File: src/rtl/pll_lock_supervisor.sv
// Qualifies the asynchronous PLL lock on the 12 MHz reference and drives the 48 MHz reset request.
// Define PLL_LOCK_TIMEOUT_EN to add the no-lock watchdog and the PLL_KICK state that pulses RESETB.
module pll_lock_supervisor #(
  parameter int SYNC_STAGES        = 2,
  parameter int LOCK_STABLE_CYCLES = 1024,
  parameter int RESET_HOLD_CYCLES  = 16,
  parameter int TIMEOUT_CYCLES     = 120000,
  parameter int PLL_RESET_CYCLES   = 12
) (
  input  logic       clk,
  input  logic       reset_n,
  input  logic       locked,
  output logic       pll_resetb,
  output logic       sys_reset,
  output logic       ready,
  output logic       lock_lost_pulse,
  output logic [7:0] loss_count,
  output logic       timeout
);

  localparam int QW = (LOCK_STABLE_CYCLES > 1) ? $clog2(LOCK_STABLE_CYCLES) : 1;
  localparam int HW = (RESET_HOLD_CYCLES > 1) ? $clog2(RESET_HOLD_CYCLES) : 1;
  localparam logic [QW-1:0] QUAL_LAST = QW'(LOCK_STABLE_CYCLES - 1);
  localparam logic [HW-1:0] HOLD_LAST = HW'(RESET_HOLD_CYCLES - 1);

  typedef enum logic [2:0] {
    WAIT_LOCK = 3'd0,
    QUALIFY   = 3'd1,
    RUN       = 3'd2,
`ifdef PLL_LOCK_TIMEOUT_EN
    HOLD      = 3'd3,
    PLL_KICK  = 3'd4
`else
    HOLD      = 3'd3
`endif
  } state_t;

  state_t                 state_q, state_d;
  logic [SYNC_STAGES-1:0] sync_q;
  logic                   lock_s;
  logic [QW-1:0]          qual_cnt_q, qual_cnt_d;
  logic [HW-1:0]          hold_cnt_q, hold_cnt_d;
  logic [7:0]             loss_count_q, loss_count_d;
  logic                   lost_pulse_d;
  logic                   sys_reset_q, ready_q, lost_pulse_q;

  // Metastability guard: lock_s is the last stage of a shift chain fed by the raw PLL pin.
  always_ff @(posedge clk or negedge reset_n) begin
    if (!reset_n) begin
      sync_q <= '0;
    end else begin
      sync_q <= {sync_q[SYNC_STAGES-2:0], locked};
    end
  end

  assign lock_s = sync_q[SYNC_STAGES-1];

`ifdef PLL_LOCK_TIMEOUT_EN
  localparam int WW = (TIMEOUT_CYCLES > 1) ? $clog2(TIMEOUT_CYCLES) : 1;
  localparam int KW = (PLL_RESET_CYCLES > 1) ? $clog2(PLL_RESET_CYCLES) : 1;
  localparam logic [WW-1:0] WD_LAST   = WW'(TIMEOUT_CYCLES - 1);
  localparam logic [KW-1:0] KICK_LAST = KW'(PLL_RESET_CYCLES - 1);

  logic [WW-1:0] wd_cnt_q, wd_cnt_d;
  logic [KW-1:0] kick_cnt_q, kick_cnt_d;
  logic          pll_resetb_q, timeout_q;
`endif

  always_comb begin
    state_d      = state_q;
    qual_cnt_d   = qual_cnt_q;
    hold_cnt_d   = hold_cnt_q;
    loss_count_d = loss_count_q;
    lost_pulse_d = 1'b0;
`ifdef PLL_LOCK_TIMEOUT_EN
    wd_cnt_d     = wd_cnt_q;
    kick_cnt_d   = kick_cnt_q;
`endif
    case (state_q)
      WAIT_LOCK: begin
        if (lock_s) begin
          state_d    = QUALIFY;
          qual_cnt_d = '0;
        end
      end
      QUALIFY: begin
        // A dropout while qualifying is not a loss event; it just restarts qualification.
        if (!lock_s) begin
          state_d    = WAIT_LOCK;
          qual_cnt_d = '0;
        end else if (qual_cnt_q == QUAL_LAST) begin
          state_d    = RUN;
          qual_cnt_d = '0;
        end else begin
          qual_cnt_d = qual_cnt_q + QW'(1);
        end
      end
      RUN: begin
        if (!lock_s) begin
          state_d      = HOLD;
          hold_cnt_d   = '0;
          lost_pulse_d = 1'b1;
          if (loss_count_q != 8'hFF) begin
            loss_count_d = loss_count_q + 8'd1;
          end
        end
      end
      HOLD: begin
        if (hold_cnt_q == HOLD_LAST) begin
          state_d    = WAIT_LOCK;
          hold_cnt_d = '0;
        end else begin
          hold_cnt_d = hold_cnt_q + HW'(1);
        end
      end
`ifdef PLL_LOCK_TIMEOUT_EN
      PLL_KICK: begin
        if (kick_cnt_q == KICK_LAST) begin
          state_d    = WAIT_LOCK;
          kick_cnt_d = '0;
        end else begin
          kick_cnt_d = kick_cnt_q + KW'(1);
        end
      end
`endif
      default: begin
        state_d = WAIT_LOCK;
      end
    endcase
`ifdef PLL_LOCK_TIMEOUT_EN
    // Watchdog overlays the base FSM; a qualification completing on the timeout edge still goes to RUN.
    if ((state_q == WAIT_LOCK) || (state_q == QUALIFY)) begin
      if (state_d == RUN) begin
        wd_cnt_d = '0;
      end else if (wd_cnt_q == WD_LAST) begin
        state_d    = PLL_KICK;
        kick_cnt_d = '0;
        qual_cnt_d = '0;
        wd_cnt_d   = '0;
      end else begin
        wd_cnt_d = wd_cnt_q + WW'(1);
      end
    end else begin
      wd_cnt_d = '0;
    end
`endif
  end

  always_ff @(posedge clk or negedge reset_n) begin
    if (!reset_n) begin
      state_q      <= WAIT_LOCK;
      qual_cnt_q   <= '0;
      hold_cnt_q   <= '0;
      loss_count_q <= '0;
      sys_reset_q  <= 1'b1;
      ready_q      <= 1'b0;
      lost_pulse_q <= 1'b0;
    end else begin
      state_q      <= state_d;
      qual_cnt_q   <= qual_cnt_d;
      hold_cnt_q   <= hold_cnt_d;
      loss_count_q <= loss_count_d;
      sys_reset_q  <= (state_d != RUN);
      ready_q      <= (state_d == RUN);
      lost_pulse_q <= lost_pulse_d;
    end
  end

`ifdef PLL_LOCK_TIMEOUT_EN
  always_ff @(posedge clk or negedge reset_n) begin
    if (!reset_n) begin
      wd_cnt_q     <= '0;
      kick_cnt_q   <= '0;
      pll_resetb_q <= 1'b1;
      timeout_q    <= 1'b0;
    end else begin
      wd_cnt_q     <= wd_cnt_d;
      kick_cnt_q   <= kick_cnt_d;
      pll_resetb_q <= (state_d != PLL_KICK);
      timeout_q    <= timeout_q | (state_d == PLL_KICK);
    end
  end

  assign pll_resetb = pll_resetb_q;
  assign timeout    = timeout_q;
`else
  // Watchdog parameters stay referenced so both builds share one parameter list.
  logic unused_kick_cfg;
  assign unused_kick_cfg = (TIMEOUT_CYCLES > 0) ^ (PLL_RESET_CYCLES > 0);
  assign pll_resetb      = 1'b1;
  assign timeout         = 1'b0;
`endif

  assign sys_reset       = sys_reset_q;
  assign ready           = ready_q;
  assign lock_lost_pulse = lost_pulse_q;
  assign loss_count      = loss_count_q;

endmodule

File: config.mk
export PLATFORM = asap7
export DESIGN_NAME = pll_lock_supervisor
export DESIGN_NICKNAME = d
export VERILOG_FILES = /design/src/rtl/pll_lock_supervisor.sv
export SDC_FILE = /design/constraint.sdc
export NUM_CORES = 1
export LEC_CHECK = 0
export ABC_AREA = 1
export BUFFER_PORTS_ARGS = -buffer_cell BUFx2_ASAP7_75t_R
export CAP_MARGIN = 20
export CORE_ASPECT_RATIO = 2
export CORE_UTILIZATION = 55
export CORNER = WC
export CTS_BUF_LIST = BUFx16f_ASAP7_75t_R
export DETAILED_ROUTE_END_ITERATION = 16
export GPL_TIMING_DRIVEN = 1
export PLACE_DENSITY_LB_ADDON = 0.12
export SLEW_MARGIN = 15
export SYNTH_ARGS = -nofsm -noshare
export SYNTH_HDL_FRONTEND = slang
export SYNTH_SLANG_ARGS = --single-unit
File: constraint.sdc
# times in ps, capacitances in fF
create_clock -name clk -period 450 [get_ports clk]
set_input_delay 90 -clock clk [delete_from_list [all_inputs] [get_ports clk]]
set_output_delay 90 -clock clk [all_outputs]
set_load 10 [all_outputs]
File: asap7_excerpts/config.mk
# From asap7/config.mk (excerpt)
# A value set with ?= is a default, which the design's own settings replace.
export DONT_USE_CELLS          = *x1p*_ASAP7* *xp*_ASAP7*
export DONT_USE_CELLS          += SDF* ICG*
export IO_PLACER_H             ?= M4
export IO_PLACER_V             ?= M5
export MIN_ROUTING_LAYER       ?= M2
export MIN_CLK_ROUTING_LAYER   ?= M4
export MAX_ROUTING_LAYER       ?= M7
File: asap7_excerpts/tech.lef
# From asap7/lef/asap7_tech_1x_201209.lef (excerpt)
LAYER M1
  TYPE ROUTING ;
  DIRECTION VERTICAL ;
  PITCH 0.036 ;
  WIDTH 0.018 ;
END M1
LAYER M2
  TYPE ROUTING ;
  DIRECTION HORIZONTAL ;
  WIDTH 0.018 ;
  PITCH 0.045 0.036 ;
END M2
LAYER M3
  TYPE ROUTING ;
  DIRECTION VERTICAL ;
  PITCH 0.036 ;
  WIDTH 0.018 ;
END M3
LAYER M4
  TYPE ROUTING ;
  DIRECTION HORIZONTAL ;
  PITCH 0.048 ;
  WIDTH 0.024 ;
END M4
LAYER M5
  TYPE ROUTING ;
  DIRECTION VERTICAL ;
  PITCH 0.048 ;
  WIDTH 0.024 ;
END M5
LAYER M6
  TYPE ROUTING ;
  DIRECTION HORIZONTAL ;
  PITCH 0.064 ;
  WIDTH 0.032 ;
END M6
LAYER M7
  TYPE ROUTING ;
  DIRECTION VERTICAL ;
  PITCH 0.064 ;
  WIDTH 0.032 ;
  TYPE ROUTING ;
  DIRECTION VERTICAL ;
END M7
# From asap7/lef/asap7sc7p5t_28_R_1x_220121a.lef (excerpt)
SITE asap7sc7p5t
  CLASS CORE ;
  SIZE 0.054 BY 0.270 ;
END asap7sc7p5t
File: asap7_excerpts/setRC.tcl
# From asap7/setRC.tcl (excerpt)
# kohm/um and fF/um, for estimates until the routed wires are extracted.
set_layer_rc -layer M2 -resistance 4.62311E-02 -capacitance 1.84542E-01
set_layer_rc -layer M3 -resistance 3.63251E-02 -capacitance 1.53955E-01
set_layer_rc -layer M4 -resistance 2.03083E-02 -capacitance 1.89434E-01
set_layer_rc -layer M5 -resistance 1.93005E-02 -capacitance 1.71593E-01
set_layer_rc -layer M6 -resistance 1.18619E-02 -capacitance 1.76146E-01
set_layer_rc -layer M7 -resistance 1.25311E-02 -capacitance 1.47030E-01
set_wire_rc -signal -resistance 3.23151E-02 -capacitance 1.73323E-01
set_wire_rc -clock -resistance 5.13971E-02 -capacitance 1.44549E-01
File: asap7_excerpts/cells.lib
/* Excerpt of the cell library that the flow read, with its values unchanged. It holds, for a
   selection of cell families, the type with the most instances after synthesis of the first run. It
   also covers part of the worst setup path after synthesis of the first run. Some of that path's
   arcs have their delay table, with only the index points near the path's slews and loads. Where
   several tables fit an arc's edges, the slowest sets its delay; tables that set no delay on this
   path are left out. The other tables are samples, cut to their first index points. All files have
   the units and conditions of the first. Other cells, attributes and tables are omitted. */
/* asap7/lib/NLDM/asap7sc7p5t_AO_RVT_SS_nldm_211120.lib.gz */
library (asap7sc7p5t_AO_RVT_SS_nldm_211120) {
  delay_model : table_lookup;
  capacitive_load_unit (1,ff);
  leakage_power_unit : "1pW";
  time_unit : "1ps";
  voltage_unit : "1V";
  nom_temperature : 100;
  nom_voltage : 0.63;
  operating_conditions (PVT_0P63V_100C) {
    process : 1;
    temperature : 100;
    voltage : 0.63;
  }
  lu_table_template (delay_template_7x7_x1) {
    variable_1 : input_net_transition;
    variable_2 : total_output_net_capacitance;
  }
  cell (AOI21x1_ASAP7_75t_R) {
    area : 0.11664;
    pin (Y) {
      direction : output;
      function : "(!A1 * !B) + (!A2 * !B)";
      timing () {
        related_pin : "A2";
        timing_sense : negative_unate;
        timing_type : combinational;
        cell_rise (delay_template_7x7_x1) {
          index_1 ("20, 40");
          index_2 ("2.88, 5.76");
          values ( \
            "32.6812, 50.951", \
            "37.7186, 55.9967" \
          );
        }
      }
    }
    pin (A1) {
      direction : input;
      capacitance : 1.02945;
    }
    pin (A2) {
      direction : input;
      capacitance : 0.885352;
    }
    pin (B) {
      direction : input;
      capacitance : 1.06635;
    }
  }
}
/* asap7/lib/NLDM/asap7sc7p5t_INVBUF_RVT_SS_nldm_220122.lib.gz */
library (asap7sc7p5t_INVBUF_RVT_SS_nldm_211120) {
  lu_table_template (delay_template_7x7_x1) {
    variable_1 : input_net_transition;
    variable_2 : total_output_net_capacitance;
  }
  cell (INVx1_ASAP7_75t_R) {
    area : 0.04374;
    leakage_power () {
      value : 707.158;
    }
    pin (Y) {
      direction : output;
      function : "!A";
    }
    pin (A) {
      direction : input;
      capacitance : 0.578766;
    }
  }
  cell (INVx2_ASAP7_75t_R) {
    area : 0.05832;
    pin (Y) {
      direction : output;
      function : "!A";
      timing () {
        related_pin : "A";
        timing_sense : negative_unate;
        timing_type : combinational;
        cell_fall (delay_template_7x7_x1) {
          index_1 ("20, 40, 80");
          index_2 ("5.76, 11.52, 23.04");
          values ( \
            "23.8112, 37.7325, 65.6073", \
            "31.5101, 45.5291, 73.4547", \
            "43.3065, 60.842, 88.9141" \
          );
        }
      }
    }
    pin (A) {
      direction : input;
      capacitance : 1.10936;
    }
  }
}
/* asap7/lib/NLDM/asap7sc7p5t_OA_RVT_SS_nldm_211120.lib.gz */
library (asap7sc7p5t_OA_RVT_SS_nldm_211120) {
  lu_table_template (delay_template_7x7_x1) {
    variable_1 : input_net_transition;
    variable_2 : total_output_net_capacitance;
  }
  cell (OAI21x1_ASAP7_75t_R) {
    area : 0.11664;
    leakage_power () {
      value : 1909.21;
    }
    pin (Y) {
      direction : output;
      function : "(!A1 * !A2) + (!B)";
    }
    pin (A1) {
      direction : input;
      capacitance : 1.02824;
    }
    pin (A2) {
      direction : input;
      capacitance : 0.874367;
    }
    pin (B) {
      direction : input;
      capacitance : 1.16756;
    }
  }
  cell (OAI22x1_ASAP7_75t_R) {
    area : 0.1458;
    pin (Y) {
      direction : output;
      function : "(!A1 * !A2) + (!B1 * !B2)";
      timing () {
        related_pin : "B1";
        timing_sense : negative_unate;
        timing_type : combinational;
        when : "(A1 * A2 * !B2)";
        cell_rise (delay_template_7x7_x1) {
          index_1 ("40, 80");
          index_2 ("0.72, 1.44");
          values ( \
            "25.8588, 31.0012", \
            "32.1424, 38.3522" \
          );
        }
      }
    }
    pin (A1) {
      direction : input;
      capacitance : 0.986373;
    }
    pin (A2) {
      direction : input;
      capacitance : 1.12479;
    }
    pin (B1) {
      direction : input;
      capacitance : 0.900174;
    }
    pin (B2) {
      direction : input;
      capacitance : 1.03847;
    }
  }
}
/* asap7/lib/NLDM/asap7sc7p5t_SEQ_RVT_SS_nldm_220123.lib */
library (asap7sc7p5t_SEQ_RVT_SS_nldm_220123) {
  power_lut_template (passive_power_template_7x1) {
    variable_1 : input_transition_time;
  }
  cell (DFFASRHQNx1_ASAP7_75t_R) {
    area : 0.37908;
    leakage_power () {
      value : 4004.39;
    }
    pin (QN) {
      direction : output;
      function : "IQN";
    }
    pin (CLK) {
      direction : input;
      capacitance : 0.433982;
      internal_power () {
        when : "(!D * !RESETN * !SETN * !QN)";
        rise_power (passive_power_template_7x1) {
          index_1 ("5, 10, 20");
          values ( \
            "0.212268, 0.210696, 0.208206" \
          );
        }
      }
    }
    pin (D) {
      direction : input;
      capacitance : 0.527811;
    }
    pin (RESETN) {
      direction : input;
      capacitance : 0.704025;
    }
    pin (SETN) {
      direction : input;
      capacitance : 1.02641;
    }
    ff (IQN,IQNN) {
      clear : "!SETN";
      clocked_on : "CLK";
      next_state : "!D";
      preset : "!RESETN";
    }
  }
}
/* asap7/lib/NLDM/asap7sc7p5t_SIMPLE_RVT_SS_nldm_211120.lib.gz */
library (asap7sc7p5t_SIMPLE_RVT_SS_nldm_211120) {
  lu_table_template (delay_template_7x7_x1) {
    variable_1 : input_net_transition;
    variable_2 : total_output_net_capacitance;
  }
  cell (NAND2x1_ASAP7_75t_R) {
    area : 0.08748;
    leakage_power () {
      value : 1019.9;
    }
    pin (Y) {
      direction : output;
      function : "(!A) + (!B)";
    }
    pin (A) {
      direction : input;
      capacitance : 0.924899;
    }
    pin (B) {
      direction : input;
      capacitance : 0.924444;
    }
  }
  cell (NAND2x2_ASAP7_75t_R) {
    area : 0.1458;
    pin (Y) {
      direction : output;
      function : "(!A) + (!B)";
      timing () {
        related_pin : "A";
        timing_sense : negative_unate;
        timing_type : combinational;
        cell_rise (delay_template_7x7_x1) {
          index_1 ("40, 80, 160");
          index_2 ("1.44, 2.88, 5.76, 11.52");
          values ( \
            "26.9107, 32.4294, 42.0363, 60.6491", \
            "36.1558, 43.7543, 56.1302, 75.4847", \
            "49.1824, 59.5327, 76.3554, 102.763" \
          );
        }
      }
    }
    pin (A) {
      direction : input;
      capacitance : 1.79122;
    }
    pin (B) {
      direction : input;
      capacitance : 1.91095;
    }
  }
  cell (NOR2x1_ASAP7_75t_R) {
    area : 0.08748;
    leakage_power () {
      value : 1352.53;
    }
    pin (Y) {
      direction : output;
      function : "(!A * !B)";
    }
    pin (A) {
      direction : input;
      capacitance : 0.940205;
    }
    pin (B) {
      direction : input;
      capacitance : 0.955654;
    }
  }
  cell (NOR2x2_ASAP7_75t_R) {
    area : 0.1458;
    pin (Y) {
      direction : output;
      function : "(!A * !B)";
      timing () {
        related_pin : "B";
        timing_sense : negative_unate;
        timing_type : combinational;
        cell_fall (delay_template_7x7_x1) {
          index_1 ("40, 80");
          index_2 ("2.88, 5.76, 11.52");
          values ( \
            "25.9905, 34.0992, 48.1849", \
            "35.3628, 46.5631, 63.4651" \
          );
        }
      }
    }
    pin (A) {
      direction : input;
      capacitance : 1.81013;
    }
    pin (B) {
      direction : input;
      capacitance : 1.92722;
    }
  }
}
# Word level (Yosys, flattened, before mapping)
# Index checks and enable logic that the tools add are counted.
dict set report totals {
  elab_cells 43
  out_inout_bits 13
  ff_bits 30
}
dict set report op_classes {
  addsub 3
  n_bitwise 1
  n_reduce_logical 6
  muxes 15
  n_eq_ne 10
}
# operator n
set ops {}
lappend ops {{two-way mux 10 bit} 3}
lappend ops {{one-hot mux 10 bit (2 select lines)} 1}
lappend ops {{two-way mux 3 bit} 5}
lappend ops {{one-hot mux 3 bit (4 select lines)} 1}
lappend ops {{adder 10 x 1 -> 10 bit, second input constant} 1}
lappend ops {{equality test 10 bit, second input constant} 1}
lappend ops {{equality test 3 x 2 -> 1 bit, second input constant} 3}
lappend ops {{adder 8 x 1 -> 8 bit, second input constant} 1}
lappend ops {{two-way mux 4 bit} 2}
lappend ops {{inequality test 8 bit, second input constant} 1}
lappend ops {{one-hot mux 4 bit (2 select lines)} 1}
lappend ops {{adder 4 x 1 -> 4 bit, second input constant} 1}
lappend ops {{equality test 4 bit, second input constant} 1}
lappend ops {{inequality test 2 bit, second input constant} 2}
lappend ops {{AND reduction 2 bit} 2}
lappend ops {{nonzero test 2 bit} 2}
lappend ops {{equality test 3 x 1 -> 1 bit, second input constant} 1}
lappend ops {{logical NOT 3 bit} 1}
lappend ops {{inequality test 3 x 2 -> 1 bit, second input constant} 1}
lappend ops {{AND reduction 3 bit} 1}
lappend ops {{two-way mux 1 bit} 2}
lappend ops {{inverter 1 bit} 1}

# Logic depth before layout (Yosys ltp)
# Gate-level depths: netlist of the first run.
dict set report depth {
  ltp_word 5
  mapped_depth 8
}

# Worst setup path after synthesis of the first run
# OpenSTA, ideal clock, no wires.
dict set report synth_path {
  path_kind {flip-flop to flip-flop}
  from {reg qual_cnt_q[0]}
  to {reg qual_cnt_q[5]}
  stages_incl_launch_ff 7
  t_required_ps 409.9
  t_arrival_ps 323.1
  path_buffers 0
  setup_slack_ps 86.8
  cell_sequence {DFFASRHQNx1 -> NOR2x2 -> NAND2x2 -> NOR2x2 -> AOI21x1 -> INVx2 -> OAI22x1}
}
dict set report synth_between {
  elab_chain_cells 4
  elab_cells_between_ends 5
}
# element line
set synth_rtl {}
lappend synth_rtl {{start, declared} 41} ;# logic [QW-1:0] qual_cnt_q, qual_cnt_d;
lappend synth_rtl {{start signal, assigned} 160} ;# qual_cnt_q <= qual_cnt_d;
lappend synth_rtl {{adder 10 x 1 -> 10 bit / equality test 10 bit (equally long branches)} {95, 91}}
lappend synth_rtl {{two-way mux 10 bit (*)} 91} ;# end else if (qual_cnt_q == QUAL_LAST) begin
lappend synth_rtl {{two-way mux 10 bit (*)} 88} ;# if (!lock_s) begin
lappend synth_rtl {{one-hot mux 10 bit (2 select lines) (*)} 79} ;# case (state_q)
# Every way passes the cells marked *; elsewhere a longest branch is shown, timed or not.
# A chain may end at the register's enable or synchronous reset.

# Worst setup path after layout of the first run
dict set report layout_path {
  from {reg qual_cnt_q[0]}
  to {reg qual_cnt_q[4]}
}
# Same word-level chain as after synthesis.

# The excerpt's cells in the synthesized netlist of the first run
# cell_type n total_area_um2
set synth_cells_by_type {}
lappend synth_cells_by_type {DFFASRHQNx1 29 10.993}
lappend synth_cells_by_type {INVx1 28 1.225}
lappend synth_cells_by_type {NAND2x1 18 1.575}
lappend synth_cells_by_type {NOR2x1 14 1.225}
lappend synth_cells_by_type {OAI21x1 10 1.166}
lappend synth_cells_by_type {AOI21x1 8 0.933}
lappend synth_cells_by_type {OAI22x1 4 0.583}
lappend synth_cells_by_type {NOR2x2 3 0.437}
lappend synth_cells_by_type {INVx2 3 0.175}
lappend synth_cells_by_type {NAND2x2 2 0.292}
lappend synth_cells_by_type {{types not in the excerpt (18)} 43 5.059}
lappend synth_cells_by_type {{all cells} 162 23.663}

# Worst setup path after synthesis of the first run, arc by arc
# OpenSTA, ideal clock, no wires.
dict set report synth_path_start {
  path_kind {flip-flop to flip-flop}
  launch_clk_at_ps 0.0
}
# cell_type pins edge_in_out input_transition_ps load_cap_fF cell_delay_ps
set synth_arcs {}
lappend synth_arcs {DFFASRHQNx1 {CLK to QN} {rise to rise} 0.0 3.86 102.8}
lappend synth_arcs {NOR2x2 {B to Y} {rise to fall} 75.4 4.75 41.3}
lappend synth_arcs {NAND2x2 {A to Y} {fall to rise} 42.3 4.00 36.9}
lappend synth_arcs {NOR2x2 {A to Y} {rise to fall} 44.1 3.20 30.2}
lappend synth_arcs {AOI21x1 {A2 to Y} {fall to rise} 30.4 4.20 43.7}
lappend synth_arcs {INVx2 {A to Y} {rise to fall} 71.8 6.39 42.7}
lappend synth_arcs {OAI22x1 {B1 to Y} {fall to rise} 46.9 0.53 25.5}
dict set report synth_capture {
  t_arrival_ps 323.1
  t_required_ps 409.9
  setup_slack_ps 86.8
}

==> results of run 1 <==
[metrics by stage]
| stage | utilization, % | power, W | std cells | hold WS, ps | instance area [um2] |
|---|---|---|---|---|---|
| 5_1_grt | 68.9 | 0.000149 | 273 | 37.5 | 29.0 |
| 6_report | 68.9 | 0.000145 | 273 | 38.9 | 29.0 |
| 3_3_place_gp | 64.9 | 0.0000597 | 266 | 68.0 | 27.3 |
| 3_5_place_dp | 64.9 | 0.0000599 | 266 | 69.4 | 27.3 |
| 4_1_cts | 68.9 | 0.000146 | 273 | 38.8 | 29.0 |
| 2_1_floorplan | - | 0.0000578 | 191 | 47.2 | 24.9 |
[sequential cells by signal (all words and copies together), names as in the netlist]
name,flops
hold_cnt_q,4
lock_lost_pulse,1
loss_count,8
qual_cnt_q,10
ready,1
state_q,2
sync_q,2
sys_reset,1
[cell type report]
class | count | share of cell area (%)
Sequential cell | 29 | 37.9
Multi-Input combinational cell | 91 | 35.9
Tap cell | 68 | 6.83
Clock buffer | 5 | 5.52
Inverter | 33 | 5.37
Tie cell | 31 | 4.67
Timing Repair Buffer | 14 | 3.51
Clock inverter | 2 | 0.351
[kinds of logic (layout without fill, tap and decap cells)]
logic type	count (synthesis)	after routing	synth area share [%]
and+or+nand+nor	47	47	20.5
DFF	29	29	46.5
AOI/OAI and AO/OA	34	34	16.8
buffers and inverters	40	54	9.12
other	2	31	0.370
xor gates and xnor gates	10	10	6.78
[synthesized netlist by cell type (all sizes together), types with 2 or more instances]
cell       number  area share (%)
INV            33             6.6
OAI22           4             2.5
AND3            2            0.74
OAI21          10             4.9
AO32            3             1.5
AO21            4             1.5
OA21            4             1.7
NOR2           17             7.0
XOR2            8             5.4
AOI21           8             3.9
DFFASRHQN      29              46
XNOR2           2             1.4
NOR3            2             1.4
NAND2          20             7.9
BUF             7             2.5
NAND3           4             2.7
[power by group]
part | switching, W | internal, W
Sequential | 0.00000333 | 0.0000399
Clock | 0.0000250 | 0.0000604
Combinational | 0.0000111 | 0.00000474
[worst min path at each step]
stage                     slack, ps  depth (start not counted)      start         to
after global placement           68                          1  sync_q[0]  sync_q[1]
after global routing             37                          1     locked  sync_q[0]
after CTS                        39                          1     locked  sync_q[0]
after floorplan                  47                          0    reset_n  sys_reset
final                            39                          1     locked  sync_q[0]
after detailed placement         69                          1  sync_q[0]  sync_q[1]
[metal layers]
metal  part of all wire, %  vias up  global-route usage, %
M1                       -      552                      -
M2                      31      762                   11.3
M3                      57       49                   13.7
M4                     6.0       18                   1.91
M5                     5.1        0                   3.53
M6                       0        0                      0
M7                       0        -                      0
==> impl_metrics.py, run 1 <==
metrics = {
    "floorplanning": {
        "die_area_um2": 74.9,
        "start_util_pct": 56.2,
        "ios": 16,
        "die_w_um": 6.64,
        "die_h_um": 11.3,
        "coreArea_um2": 42.1,
        "row_count": 34,
    },
    "clocking": {
        "htree_levels": 2,
        "cts_buffers": 5,
        "cts_tree": "built",
        "cts_buffer_depth": 2,
        "clk_latency_ps": 54,
        "clkTransAtPathRegs_ps": 13,
        "postCtsHoldBufs": 0,
        "cts_sinks": 29,
        "cts-root-buf": "BUFx16f",
        "cts_resized": 0,
        "postCtsSetupBuffers": 0,
    },
    "yosys": {
        "synth_seq_area_share_pct": 46.5,
        "ys_ff_latch": 29,
        "avgSynthCellArea_um2": 0.146,
        "dominantRegCellSynth": "DFFASRHQNx1",
        "synth.distinct_cells": 28,
        "synthArstFlopShare_pct": 100,
        "yosysWarnings": 1,
        "netlist_instances": 162,
        "syn_area_um2": 23.7,
    },
    "drt": {
        "drt.antenna.violating_nets": 0,
        "wl_m4_um": 20,
        "post-route-drc-count": 0,
        "first_pass_iters": 3,
        "drt_iter0_markers": 34,
        "vias": 1381,
        "routedWlPerCell_um": 1.22,
        "wl_m3_um": 190,
        "routed_wl_um": 332,
        "viasPerCell": 5.06,
        "wl_m2_um": 103,
    },
    "critical_path": {
        "cp.depth": 6,
        "path_class": "flop to flop",
        "critPathCaptureType": "flop",
        "rrSetupSlack_ps": 66,
        "cp.required_ps": 468,
        "slowest_delay_ps": 109,
        "crit_path_max_fanout": 7,
        "crit_path_start": "qual_cnt_q[0]",
        "reg2reg_to": "qual_cnt_q[4]",
        "path_delay_family": "simple AND/OR/NAND/NOR gates",
        "reg2reg_depth": 6,
        "crit_chain": "NOR2x2 > NAND2x2 > NOR2x2 > AOI21x1 > INVx2 > OAI22x1",
        "reg2reg_from": "qual_cnt_q[0]",
        "slowest_stage": "DFFASRHQNx1",
        "worstPathArrival_ps": 402,
        "crit_path_end": "qual_cnt_q[4]",
        "start_kind": "flop",
        "path_buf_inv": 1,
        "critPathMostFrequentCell": "NOR2x2",
    },
    "power": {
        "peakVddDrop_mv": 3.53,
        "cellPowerDensity_nw_per_um2": 4980,
        "p_leak_nw": 284,
    },
    "sta": {
        "finalSetupViolations": 0,
        "hold_viol": 0,
        "fin_crit_sh_pct": 85.2,
        "tns_ps": 0,
        "rsz0062_at_grt": "no",
        "finalClockSkew_ps": 2.53,
        "tightestPinTransition_ps": 136,
        "min_period_ps": 384,
        "layout_setup_ws_ps": 66.4,
        "clock.fmax_mhz": 2610,
        "slew_violations": 0,
        "relSlewSlack_pct": 57.5,
    },
    "min_path": {
        "hp-class": "input port to flop",
    },
    "final_layout": {
        "regArea_um2": 11.0,
        "mostFrequentLayoutCells": "TIEHIx1, INVx1, DFFASRHQNx1",
        "mostFrequentLayoutCell": "TIEHIx1",
        "n_antenna_cell": 0,
        "multiInputGateArea_um2": 10.4,
        "area_growth_pct": 22.7,
        "fin_nets": 208,
        "n_fill_cell": 242,
        "final_layout_size_suffix_gt1_share_pct": 22.0,
    },
    "placement": {
        "dp_hpwl_um": 270,
        "gp_congestion": 0.499,
        "port_buffers": 13,
        "preCtsSetupSlack_ps": 64.7,
    },
    "run": {
        "maxCapViolCount": 0,
    },
    "outcome": {
        "status": "complete, no violations",
    },
    "global_routing": {
        "grt.total_usage_pct": 6.26,
        "overflow": 0,
        "grt_pass1_wl_um": 575,
        "grt_pass1_vias": 1383,
        "grt_max_degree": 16,
    },
}
Note: power is estimated with default switching activity, not from simulation.
==> run 2, diff against run 1 <==
--- a/config.mk
+++ b/config.mk
@@ -8,7 +8,6 @@
 export ABC_AREA = 1
 export BUFFER_PORTS_ARGS = -buffer_cell BUFx2_ASAP7_75t_R
 export CAP_MARGIN = 20
-export CORE_ASPECT_RATIO = 2
 export CORE_UTILIZATION = 55
 export CORNER = WC
 export CTS_BUF_LIST = BUFx16f_ASAP7_75t_R
==> impl_metrics.py, run 2 (synthesis results as in run 1) <==
metrics = {
    "power": {
        "power_frac_seq_pct": 29.6,
        "p_comb_share_pct": 11.1,
        "switching_share_pct": 27.6,
        "clkPwrFrac_pct": 59.3,
        "p_int_w": 0.000105,
        "p_leak_nw": 284,
        "cellPowerDensity_nw_per_um2": 5140,
        "power_switching_w": 0.0000404,
        "peakVddDrop_mv": 2.41,
    },
    "final_layout": {
        "instances_no_fill": 252,
        "area_growth_pct": 20.3,
        "design_area_um2": 28.5,
        "fin_nets": 208,
        "largest_register": "qual_cnt_q",
        "mostFrequentLayoutCells": "TIEHIx1, INVx1, DFFASRHQNx1",
        "final_layout_size_suffix_gt1_share_pct": 22.3,
        "mostFrequentLayoutCell": "TIEHIx1",
        "n_fill_cell": 213,
        "largest_reg_flops": 10,
        "n_antenna_cell": 0,
    },
    "critical_path": {
        "slowest_delay_ps": 109,
        "path_class": "flop to flop",
        "cp.required_ps": 468,
        "critPathCaptureType": "flop",
        "start_kind": "flop",
        "slowest_stage": "DFFASRHQNx1",
        "path_buf_inv": 1,
        "crit_path_max_fanout": 7,
        "worstPathArrival_ps": 402,
        "crit_chain": "NOR2x1 > NAND2x1 > NOR2x2 > AOI21x1 > INVx2 > OAI22x1",
        "path_delay_family": "simple AND/OR/NAND/NOR gates",
    },
    "sta": {
        "tightestPinTransition_ps": 133,
        "hold-worst-slack_ps": 39.2,
        "fin_crit_sh_pct": 85.2,
        "finalClockSkew_ps": 2.73,
        "clock.fmax_mhz": 2610,
        "slew_violations": 0,
        "finalSetupViolations": 0,
        "relSlewSlack_pct": 58.5,
        "rsz0062_at_grt": "no",
        "min_period_ps": 383,
        "tns_ps": 0,
        "hold_viol": 0,
    },
    "placement": {
        "port_buffers": 13,
        "gp_congestion": 0.496,
        "dp_hpwl_um": 257,
        "placed_area_um2": 26.7,
        "post-place-cells": 244,
    },
    "global_routing": {
        "grt.total_usage_pct": 6.16,
        "grt_pass1_wl_um": 589,
        "overflow": 0,
        "grt_max_degree": 18,
        "grt_pass1_vias": 1389,
    },
    "clocking": {
        "cts_buffer_depth": 2,
        "clkTransAtPathRegs_ps": 13,
        "postCtsHoldBufs": 0,
        "cts_buffers": 5,
        "postCtsSetupBuffers": 0,
        "cts-root-buf": "BUFx16f",
        "htree_levels": 2,
        "cts_resized": 0,
        "clk_latency_ps": 54,
        "cts_sinks": 29,
        "cts_tree": "built",
    },
    "run": {
        "maxCapViolCount": 0,
    },
    "floorplanning": {
        "ios": 16,
        "die_h_um": 8.56,
        "die_w_um": 8.56,
        "row_count": 23,
        "coreArea_um2": 40.2,
        "die_area_um2": 73.3,
        "start_util_pct": 58.8,
    },
    "min_path": {
        "hp-class": "input port to flop",
    },
    "drt": {
        "first_pass_iters": 3,
        "drt.antenna.violating_nets": 0,
        "drt_iter0_markers": 16,
        "vias": 1408,
        "post-route-drc-count": 0,
        "routedWlPerCell_um": 1.32,
        "routed_wl_um": 332,
        "viasPerCell": 5.59,
    },
    "outcome": {
        "status": "complete, no violations",
    },
}
==> run 2: stage by stage <==
step,total power [W],util (%),setup WS [ps]
2_1_floorplan,0.0000578,-,86.8
3_3_place_gp,0.0000596,66.3,69.6
3_5_place_dp,0.0000600,66.3,62.8
4_1_cts,0.000147,70.7,65.3
5_1_grt,0.000150,70.7,50.6
6_report,0.000146,70.7,66.6
==> run 2: cell type report <==
class                      count  area (um2)  area share [%]
clock inverter                 3       0.160           0.564
clock buffer                   5        1.60            5.64
sequential                    29        11.0            38.6
tie                           31        1.36            4.76
multi-input combinational     91        10.4            36.6
inverter                      33        1.56            5.48
timing repair buffer          14        1.02            3.59
tap                           46        1.34            4.71
==> run 2: power groups by stage <==
stage	clock, W	sequential, W	combinational (W)
CTS	0.0000875	0.0000433	0.0000162
detailed placement	0	0.0000439	0.0000161
global placement	0	0.0000438	0.0000158
finish	0.0000867	0.0000433	0.0000162
floorplan	0	0.0000436	0.0000142
global route	0.0000894	0.0000435	0.0000171
==> run 2: path summary, 6_finish.rpt <==
kind | from | to | slack [ps] | cells past startpoint
max in group asynchronous | reset_n | qual_cnt_q[1] | 289 | 2
max reg2reg | qual_cnt_q[5] | qual_cnt_q[4] | 67 | 6
min reg2reg | sync_q[0] | sync_q[1] | 72 | 1
min | locked | sync_q[0] | 39 | 1
max | qual_cnt_q[5] | qual_cnt_q[4] | 67 | 6
min in group asynchronous | reset_n | hold_cnt_q[2] | 45 | 1
==> run 2: layer usage <==
| layer | GRT usage (%) | routed length, um |
|---|---|---|
| M2 | 12.8 | 126 |
| M3 | 12.7 | 178 |
| M4 | 2.30 | 18 |
| M5 | 2.18 | 8 |
| M6 | 0 | 0 |
| M7 | 0 | 0 |
==> run 3, diff against run 2 <==
--- a/config.mk
+++ b/config.mk
@@ -13,7 +13,9 @@
 export CTS_BUF_LIST = BUFx16f_ASAP7_75t_R
 export DETAILED_ROUTE_END_ITERATION = 16
 export GPL_TIMING_DRIVEN = 1
+export HOLD_SLACK_MARGIN = 10.0
 export PLACE_DENSITY_LB_ADDON = 0.12
+export REMOVE_ABC_BUFFERS = 1
 export SLEW_MARGIN = 15
 export SYNTH_ARGS = -nofsm -noshare
 export SYNTH_HDL_FRONTEND = slang
==> impl_metrics.py, run 3 (synthesis results as in run 1) <==
metrics = {
    "clocking": {
        "cts_sinks": 29,
        "cts_buffers": 5,
        "cts_tree": "built",
        "cts_buffer_depth": 2,
        "clk_latency_ps": 54,
        "cts_resized": 0,
        "postCtsSetupBuffers": 0,
        "cts-root-buf": "BUFx16f",
        "clkTransAtPathRegs_ps": 13,
        "htree_levels": 2,
        "postCtsHoldBufs": 0,
    },
    "floorplanning": {
        "die_area_um2": 73.3,
        "ios": 16,
        "die_h_um": 8.56,
        "row_count": 23,
        "coreArea_um2": 40.2,
        "start_util_pct": 58.8,
        "die_w_um": 8.56,
    },
    "sta": {
        "finalSetupViolations": 0,
        "tightestPinTransition_ps": 130,
        "clock.fmax_mhz": 2570,
        "tns_ps": 0,
        "relSlewSlack_pct": 59.2,
        "slew_violations": 0,
        "fin_crit_sh_pct": 86.4,
        "hold-worst-slack_ps": 39.0,
        "hold_viol": 0,
        "finalClockSkew_ps": 2.90,
        "rsz0062_at_grt": "no",
        "min_period_ps": 389,
    },
    "final_layout": {
        "n_antenna_cell": 0,
        "area_growth_pct": 20.6,
        "fin_nets": 209,
        "largest_register": "qual_cnt_q",
        "n_fill_cell": 201,
        "largest_reg_flops": 10,
        "design_area_um2": 28.5,
        "final_layout_size_suffix_gt1_share_pct": 23.2,
        "mostFrequentLayoutCell": "TIEHIx1",
        "mostFrequentLayoutCells": "TIEHIx1, DFFASRHQNx1, INVx1",
    },
    "power": {
        "clkPwrFrac_pct": 59.3,
        "p_int_w": 0.000106,
        "peakVddDrop_mv": 2.96,
        "power_frac_seq_pct": 29.3,
        "p_leak_nw": 286,
        "switching_share_pct": 27.9,
        "cellPowerDensity_nw_per_um2": 5150,
        "p_comb_share_pct": 11.4,
        "power_switching_w": 0.0000410,
    },
    "critical_path": {
        "cp.required_ps": 469,
        "start_kind": "flop",
        "crit_chain": "NOR2x2 > NAND2x2 > NOR2x2 > AOI21x1 > INVx2 > OAI22x1",
        "worstPathArrival_ps": 407,
        "path_buf_inv": 1,
        "rrSetupSlack_ps": 61,
        "path_delay_family": "simple AND/OR/NAND/NOR gates",
        "slowest_stage": "DFFASRHQNx1",
        "path_class": "flop to flop",
        "crit_path_max_fanout": 7,
        "slowest_delay_ps": 110,
        "critPathCaptureType": "flop",
        "critPathMostFrequentCell": "NOR2x2",
    },
    "drt": {
        "vias": 1355,
        "drt.antenna.violating_nets": 0,
        "viasPerCell": 5.36,
        "drt_iter0_markers": 13,
        "post-route-drc-count": 0,
        "routed_wl_um": 336,
        "routedWlPerCell_um": 1.33,
        "first_pass_iters": 2,
    },
    "min_path": {
        "hp-class": "input port to flop",
    },
    "outcome": {
        "status": "complete, no violations",
    },
    "global_routing": {
        "use_m4_pct": 2.25,
        "grt_pass1_wl_um": 592,
        "grt_pass1_vias": 1366,
        "top_usage_layer": "M3",
        "overflow": 0,
        "grt_max_degree": 18,
        "grtUsagem3_pct": 12.9,
        "grt.total_usage_pct": 6.15,
        "use_m2_pct": 12.8,
    },
    "placement": {
        "port_buffers": 13,
        "gp_congestion": 0.507,
        "placed_area_um2": 26.8,
        "dp_hpwl_um": 261,
    },
    "run": {
        "maxCapViolCount": 0,
    },
}
## run 3: cell types whose count changed in the layout (fill, tap and decap cells not counted), sizes merged
cell  change
BUF       +1
## run 3: stage by stage
| step | util, % | total power (W) | setup WS [ps] | std cells |
|---|---|---|---|---|
| after floorplan | - | 0.0000573 | 86.6 | 184 |
| after global placement | 66.5 | 0.0000599 | 73.1 | 245 |
| after detailed placement | 66.5 | 0.0000604 | 59.5 | 245 |
| after CTS | 70.9 | 0.000148 | 60.5 | 253 |
| after global routing | 70.9 | 0.000151 | 46.1 | 253 |
| final | 70.9 | 0.000147 | 61.4 | 253 |
## run 3: path summary, 6_finish.rpt
path | start | endpoint | cells after the start
min in group asynchronous | reset_n | hold_cnt_q[1] | 1
hold reg to reg | sync_q[0] | sync_q[1] | 1
max in group asynchronous | reset_n | loss_count[0] | 2
setup / recovery | qual_cnt_q[0] | qual_cnt_q[3] | 6
setup reg to reg | qual_cnt_q[0] | qual_cnt_q[3] | 6
hold / removal | locked | sync_q[0] | 1
## run 3: worst register-to-register path, delay by kind of cell (launching register included)
kind	cells	stage delay [ps]
compound gates	2	76
buf+inv	1	49
flops	1	110
simple gates	3	119
## run 3: metal layers
metal  share of wire, %  wire length, um
M4                  5.1               17
M6                    0                0
M7                    0                0
M3                   54              181
M5                  2.4                8
M2                   38              128
## run 3: area by class of cell
type                    count  area [um2]  share of cell area (%)
flip-flops and latches     29        11.0                    38.5
multi-input cells          91        10.4                    36.5
clock buffers               5        1.60                    5.62
inverters                  33        1.56                    5.46
tie cells                  31        1.36                    4.75
well taps                  46        1.34                    4.70
repair buffers             15        1.09                    3.83
clock inverters             3       0.175                   0.613
## run 3: power groups by stage
stage	clock network, W	registers [W]	logic, W
after detailed placement	0	0.0000437	0.0000167
after global placement	0	0.0000435	0.0000164
after global routing	0.0000904	0.0000433	0.0000177
final	0.0000872	0.0000431	0.0000167
after CTS	0.0000883	0.0000431	0.0000168
after floorplan	0	0.0000436	0.0000137
